## src/rtl/spi_master_ctrl.sv

```systemverilog
// SPI byte sequencer: holds config, runs one 8-bit full-duplex transfer per write, returns {rx_valid, rx_byte}.
// Latency: cmd/rd ack one cycle after the request edge; a write is acked 16*(DIV+1)+1 cycles after its edge.
// Backpressure: none. Requests are edge-triggered, and a cmd arriving mid-byte is held until the byte completes.
module spi_master_ctrl #(
    parameter logic [7:0] DIV_RST  = 8'd4,
    parameter logic       CPOL_RST = 1'b0,
    parameter logic       CPHA_RST = 1'b0
) (
    input  logic        clk,
    input  logic        rst,
    input  logic [10:0] req_data,
    input  logic        req_cmd,
    input  logic        req_wr,
    input  logic        req_rd,
    output logic [8:0]  rsp_data,
    output logic        rsp_ack,
    output logic        sclk,
    output logic        mosi,
    input  logic        miso,
    output logic        ss_n
);

    typedef enum logic [1:0] {S_IDLE, S_SHIFT, S_DONE} state_t;

    state_t      r_state;
    state_t      w_next;
    logic [7:0]  r_div;
    logic        r_cpol;
    logic        r_cpha;
    logic        r_ss;
    logic        r_sclk;
    logic [7:0]  r_tx;
    logic [7:0]  r_rx;
    logic [7:0]  r_rx_byte;
    logic        r_rx_valid;
    logic [8:0]  r_rsp_data;
    logic        r_ack;
    logic [7:0]  r_cnt;
    logic [3:0]  r_edge;
    logic        r_cmd_d;
    logic        r_wr_d;
    logic        r_rd_d;
    logic        r_cmd_pend;
    logic [10:0] r_cmd_data;
    logic        r_miso_s1;
    logic        r_miso_s2;

    logic        w_cmd_edge;
    logic        w_wr_edge;
    logic        w_rd_edge;
    logic        w_tick;
    logic        w_sample;
    logic        w_shift;
    logic [10:0] w_cfg_src;
    logic        w_do_cfg;
    logic        w_do_rd;
    logic        w_start;
    logic        w_done;
    logic        w_pend_set;

    assign w_cmd_edge = req_cmd & ~r_cmd_d;
    assign w_wr_edge  = req_wr  & ~r_wr_d;
    assign w_rd_edge  = req_rd  & ~r_rd_d;

    // r_edge holds the number of SCLK edges already produced, so edge number = r_edge + 1
    assign w_tick   = (r_state == S_SHIFT) && (r_cnt == r_div);
    assign w_sample = w_tick && (r_cpha ? r_edge[0] : ~r_edge[0]);
    assign w_shift  = w_tick && (r_cpha ? (~r_edge[0] && (r_edge >= 4'd2))
                                        : ( r_edge[0] && (r_edge <= 4'd13)));

    // A cmd deferred from mid-byte is applied from its captured copy
    assign w_cfg_src = r_cmd_pend ? r_cmd_data : req_data;

    // State register
    always_ff @(posedge clk) begin
        if (!rst) begin
            r_state <= S_IDLE;
        end else begin
            r_state <= w_next;
        end
    end

    // Next state and per-cycle action strobes
    always_comb begin
        w_next     = r_state;
        w_do_cfg   = 1'b0;
        w_do_rd    = 1'b0;
        w_start    = 1'b0;
        w_done     = 1'b0;
        w_pend_set = 1'b0;
        case (r_state)
            S_IDLE: begin
                if (r_cmd_pend || w_cmd_edge) begin
                    w_do_cfg = 1'b1;
                end else if (w_wr_edge) begin
                    w_start = 1'b1;
                    w_next  = S_SHIFT;
                end else if (w_rd_edge) begin
                    w_do_rd = 1'b1;
                end
            end
            S_SHIFT: begin
                if (w_tick && (r_edge == 4'd15)) begin
                    w_next = S_DONE;
                end
                if (w_cmd_edge) begin
                    w_pend_set = 1'b1;
                end else if (w_rd_edge) begin
                    w_do_rd = 1'b1;
                end
            end
            S_DONE: begin
                w_next = S_IDLE;
                w_done = 1'b1;
                if (w_cmd_edge) begin
                    w_pend_set = 1'b1;
                end else if (w_rd_edge) begin
                    w_do_rd = 1'b1;
                end
            end
            default: w_next = S_IDLE;
        endcase
    end

    // Datapath: request edge detect, miso sync, config, shifting, response
    always_ff @(posedge clk) begin
        if (!rst) begin
            // Edge detectors start high so a request level held through reset is not replayed
            r_cmd_d    <= 1'b1;
            r_wr_d     <= 1'b1;
            r_rd_d     <= 1'b1;
            r_miso_s1  <= 1'b0;
            r_miso_s2  <= 1'b0;
            r_div      <= DIV_RST;
            r_cpol     <= CPOL_RST;
            r_cpha     <= CPHA_RST;
            r_ss       <= 1'b0;
            r_sclk     <= CPOL_RST;
            r_tx       <= 8'h00;
            r_rx       <= 8'h00;
            r_rx_byte  <= 8'h00;
            r_rx_valid <= 1'b0;
            r_rsp_data <= 9'h000;
            r_ack      <= 1'b0;
            r_cnt      <= 8'h00;
            r_edge     <= 4'h0;
            r_cmd_pend <= 1'b0;
            r_cmd_data <= 11'h000;
        end else begin
            r_cmd_d   <= req_cmd;
            r_wr_d    <= req_wr;
            r_rd_d    <= req_rd;
            r_miso_s1 <= miso;
            r_miso_s2 <= r_miso_s1;
            r_ack     <= w_do_cfg | w_do_rd | w_done;

            if (w_do_cfg) begin
                r_div      <= w_cfg_src[7:0];
                r_cpol     <= w_cfg_src[8];
                r_cpha     <= w_cfg_src[9];
                r_ss       <= w_cfg_src[10];
                r_sclk     <= w_cfg_src[8];
                r_cmd_pend <= 1'b0;
            end
            if (w_pend_set) begin
                r_cmd_pend <= 1'b1;
                r_cmd_data <= req_data;
            end

            if (w_start) begin
                r_tx   <= req_data[7:0];
                r_rx   <= 8'h00;
                r_cnt  <= 8'h00;
                r_edge <= 4'h0;
            end else if (r_state == S_SHIFT) begin
                if (w_tick) begin
                    r_cnt  <= 8'h00;
                    r_sclk <= ~r_sclk;
                    r_edge <= r_edge + 4'd1;
                end else begin
                    r_cnt <= r_cnt + 8'd1;
                end
                if (w_sample) begin
                    r_rx <= {r_rx[6:0], r_miso_s2};
                end
                if (w_shift) begin
                    r_tx <= {r_tx[6:0], 1'b0};
                end
            end

            // A read coinciding with DONE returns the old byte; DONE's set of rx_valid wins
            if (w_do_rd) begin
                r_rsp_data <= {r_rx_valid, r_rx_byte};
            end
            if (w_done) begin
                r_rx_byte  <= r_rx;
                r_rx_valid <= 1'b1;
            end else if (w_do_rd) begin
                r_rx_valid <= 1'b0;
            end
        end
    end

    assign rsp_data = r_rsp_data;
    assign rsp_ack  = r_ack;
    assign sclk     = r_sclk;
    assign mosi     = r_tx[7];
    assign ss_n     = ~r_ss;

endmodule

```

## config.mk

```make
export PLATFORM = ihp-sg13g2
export DESIGN_NAME = spi_master_ctrl
export DESIGN_NICKNAME = d
export VERILOG_FILES = /design/src/rtl/spi_master_ctrl.sv
export SDC_FILE = /design/constraint.sdc
export NUM_CORES = 1
export LEC_CHECK = 0
export ABC_AREA = 1
export BUFFER_PORTS_ARGS = -buffer_cell sg13g2_buf_2
export CAP_MARGIN = 20
export CORE_UTILIZATION = 60
export CTS_CLUSTER_DIAMETER = 120
export DETAILED_ROUTE_END_ITERATION = 16
export GPL_TIMING_DRIVEN = 1
export MAX_ROUTING_LAYER = Metal4
export PLACE_DENSITY = 0.84
export SKIP_LAST_GASP = 1
export SLEW_MARGIN = 20
export SYNTH_ARGS = -nofsm -noshare
export SYNTH_HDL_FRONTEND = slang
export SYNTH_SLANG_ARGS = --single-unit
```

## constraint.sdc

```tcl
create_clock -name clk -period 2.7 [get_ports clk]
set_input_delay 0.27 -clock clk [delete_from_list [all_inputs] [get_ports clk]]
set_output_delay 0.27 -clock clk [all_outputs]
set_load 0.005 [all_outputs]
```

==> summary.txt <==
Worst setup path
  – Highest net fanout along the worst path: 8
  – Crit path kind: flop to flop
  – Required @ worst endpoint: between 2 and 3 ns
  – Worst Path Arrival: roughly 1.7 ns
  – Crit path launch type: flop
  – Crit. End Element: flop

Power
  – Pwr dens: 298.3 nW/µm²
  – Lkg Pwr: about 230 nW
  – Psw: about 0.00038 W
  – Flop pwr share: 0.646
  – Worst vdd ir: between 4 and 5 mV
  – Pwr Total: between 0.002 and 0.0025 W
  – Int Pwr: approximately 0.0021 W
  – Switching share of power: 0.1568
  – Clock Power Share: 0.302
  – Gate power share: 0.052

CTS
  – Root Driver: buf_4
  – Hold_buf cts: 0
  – Post-CTS resize count: 0
  – Worst-Skew Late Latency: ~0.33 ns
  – Clk pin slew, worst setup/hold paths: 0.03 ns
  – CTS tree: built
  – Clock buffer depth: 2
  – Number of buffers created by CTS: 17
  – Clock Sinks: 77
  – Htree depth: 4
  – Postcts setup bufs: 0

STA
  – Hold Vio Cnt, Final: 0
  – Slew HR: 0.8659
  – Setup TNS: 0 ns
  – Slew Limit Fails: 0
  – Clock Skew: approximately 0.003 ns
  – Unrepaired setup endpoints after global routing: false
  – Slew @ Worst Pin: 0.3363 ns
  – # setup viols final: 0
  – Max-fanout violation count: 1
  – Final period utilization: 0.5373
  – Fmax: 689.4 MHz
  – Min Tclk post-route: 1.451 ns

Cells and area
  – Multi-input logic area: approximately 2700 µm²
  – Fill cells: approximately 550
  – Non-Filler Instances: about 590
  – Antenna Cells: 0
  – Net count, final: 610
  – Most frequent cells in the layout: 77 x dfrbpq_1, 77 x tiehi, 70 x inv_1, 59 x a21oi_1
  – Area Overhead vs Synth: 17.65%
  – Reg area: 3772 µm²
  – Layout cell share with drive strength beyond 1: 0.1010

Routing
  – Drc violations: 0
  – Wire length per cell: 19.32 µm
  – TritonRoute pass-1 iters: 4
  – Via count: roughly 3.2k
  – Via density per instance: 5.391
  – Drt total wl: between 10000 and 15000 µm
  – Routed Antenna Nets: 0
  – Initial detailed-routing violation count: roughly 190

Run
  – Max Cap Viol: 0

Logic synthesis
  – FF+latch count, synth: slightly below 80
  – Synth unique cells: 25
  – Synthesized netlist cell count: ~470
  – Sequential share of the synthesized area: 0.5397
  – Synth warnings: 1
  – Post-Synthesis Cell Area: around 7000 µm²
  – Syn Area/Cell: approximately 15 µm²

Run status
  – Failing checks: max-fanout violations
  – Status: complete, but fails checks

Die
  – Initial Util: 0.6142
  – IO Count: 30
  – DIE HEIGHT: 142.9 µm
  – Die area: between 20000 and 25000 µm²
  – Core ar.: 11380 µm²
  – Row count: 28
  – Die width: between 100 and 150 µm
  – # Taps: 0

Global routing
  – Initial antenna violation count: 0
  – Largest net degree at the start of global routing: 17
  – First-pass GRT wire length: ~19000 µm
  – GRT Resource Usage Total: 0.1156
  – Total grt overflow: 0
  – Vias in the first global route: roughly 3.3k

Placed design
  – Port Buf Inserts: 29
  – GPL Wtd Cong: about 0.58
  – Placed cells: ~570
  – HPWL Detailed: slightly below 9000 µm

Worst hold path
  – Hold Crit Class: input pin to flop
worst max-delay path: stages (launching register included):
cell and delay, ns:
dfrbpq_1 0.21, inv_4 0.04, nand2_2 0.08, inv_2 0.07, buf_1 0.14, nand3b_1 0.11
nor2_1 0.13, nand3_1 0.32, nor2_1 0.18, nor3_2 0.05
power by group through the flow:
stage	combinational (W)	sequential [W]	clock [W]
floorplan	0.0000842	0.00160	0
global placement	0.000120	0.00160	0
detailed placement	0.000122	0.00160	0
CTS	0.000123	0.00158	0.000758
global route	0.000143	0.00159	0.000811
finish	0.000127	0.00159	0.000741
metal layers:
layer / vias to the layer above / wire length, µm / track usage
Metal1: 1734 / - / -
Metal4: 0 / 353 / 0.002052
Metal5: - / 0 / -
Metal2: 1394 / 6277 / 0.2160
Metal3: 74 / 4844 / 0.1257
final timing paths:
path | from | to | slack [ns] | depth (start not counted)
max | r_state[1]$_SDFFE_PN0P_ | r_rx[2]$_SDFFE_PP0P_ | 1.25 | 9
min | miso | r_miso_s1$_SDFF_PN0_ | 0.08 | 3
max reg2reg | r_state[1]$_SDFFE_PN0P_ | r_rx[2]$_SDFFE_PP0P_ | 1.25 | 9
min reg2reg | r_miso_s1$_SDFF_PN0_ | r_miso_s2$_SDFF_PN0_ | 0.26 | 2
final cells by class:
| cell class | instances | area share |
|---|---|---|
| Sequential cell | 77 | 0.4587 |
| Multi-Input combinational cell | 298 | 0.3239 |
| Tie cell | 77 | 0.06796 |
| Timing Repair Buffer | 53 | 0.05318 |
| Clock buffer | 17 | 0.04766 |
| Inverter | 69 | 0.04656 |
| Clock inverter | 3 | 0.001986 |
cell usage after synthesis:
library cell	n	share of area
a21oi_1	59	0.077
inv_4	1	0.0016
nand4_1	2	0.0031
xnor2_1	13	0.027
nor3_1	12	0.016
nor2b_2	1	0.0018
nand3b_1	2	0.0036
o21ai_1	55	0.071
and3_1	2	0.0036
and2_1	1	0.0013
nand2_1	55	0.057
nor2b_1	10	0.013
nor2_2	1	0.0016
nor2_1	53	0.055
a221oi_1	1	0.0021
tiehi	1	0.0010
buf_2	6	0.0078
nand2b_1	3	0.0039
nor3_2	7	0.016
buf_1	15	0.016
dfrbpq_1	77	0.54
nand3_1	18	0.023
inv_1	67	0.052
nand2_2	3	0.0047
inv_2	1	0.0010
through the flow:
step | hold WS [ns] | utilization | setup WS [ns] | cell area (µm²)
floorplan | 0.2412 | - | 1.678 | 7541
global placement | 0.2487 | 0.6867 | 1.333 | 7815
detailed placement | 0.2517 | 0.6867 | 1.268 | 7815
CTS | 0.07589 | 0.7226 | 1.243 | 8223
global route | 0.05406 | 0.7226 | 1.081 | 8223
finish | 0.08485 | 0.7226 | 1.249 | 8223
state kept, by name, summed over array words and instances (netlist names), 2 cells and up:
| signal | count |
|---|---|
| r_edge | 4 |
| r_div | 8 |
| r_tx | 8 |
| rsp_data | 9 |
| r_rx_byte | 8 |
| r_cnt | 8 |
| r_cmd_data | 11 |
| r_rx | 8 |
| r_state | 2 |
kinds of logic after synthesis:
group                  Yosys count  synth area share
AND/OR/NAND/NOR                170            0.2040
buffers and inverters           90           0.07814
AO/OA/AOI/OAI                  115            0.1501
flip-flops                      77            0.5397
other                            1          0.001038
XOR/XNOR                        13           0.02700
No activity file was read; power rests on OpenSTA's default activity.
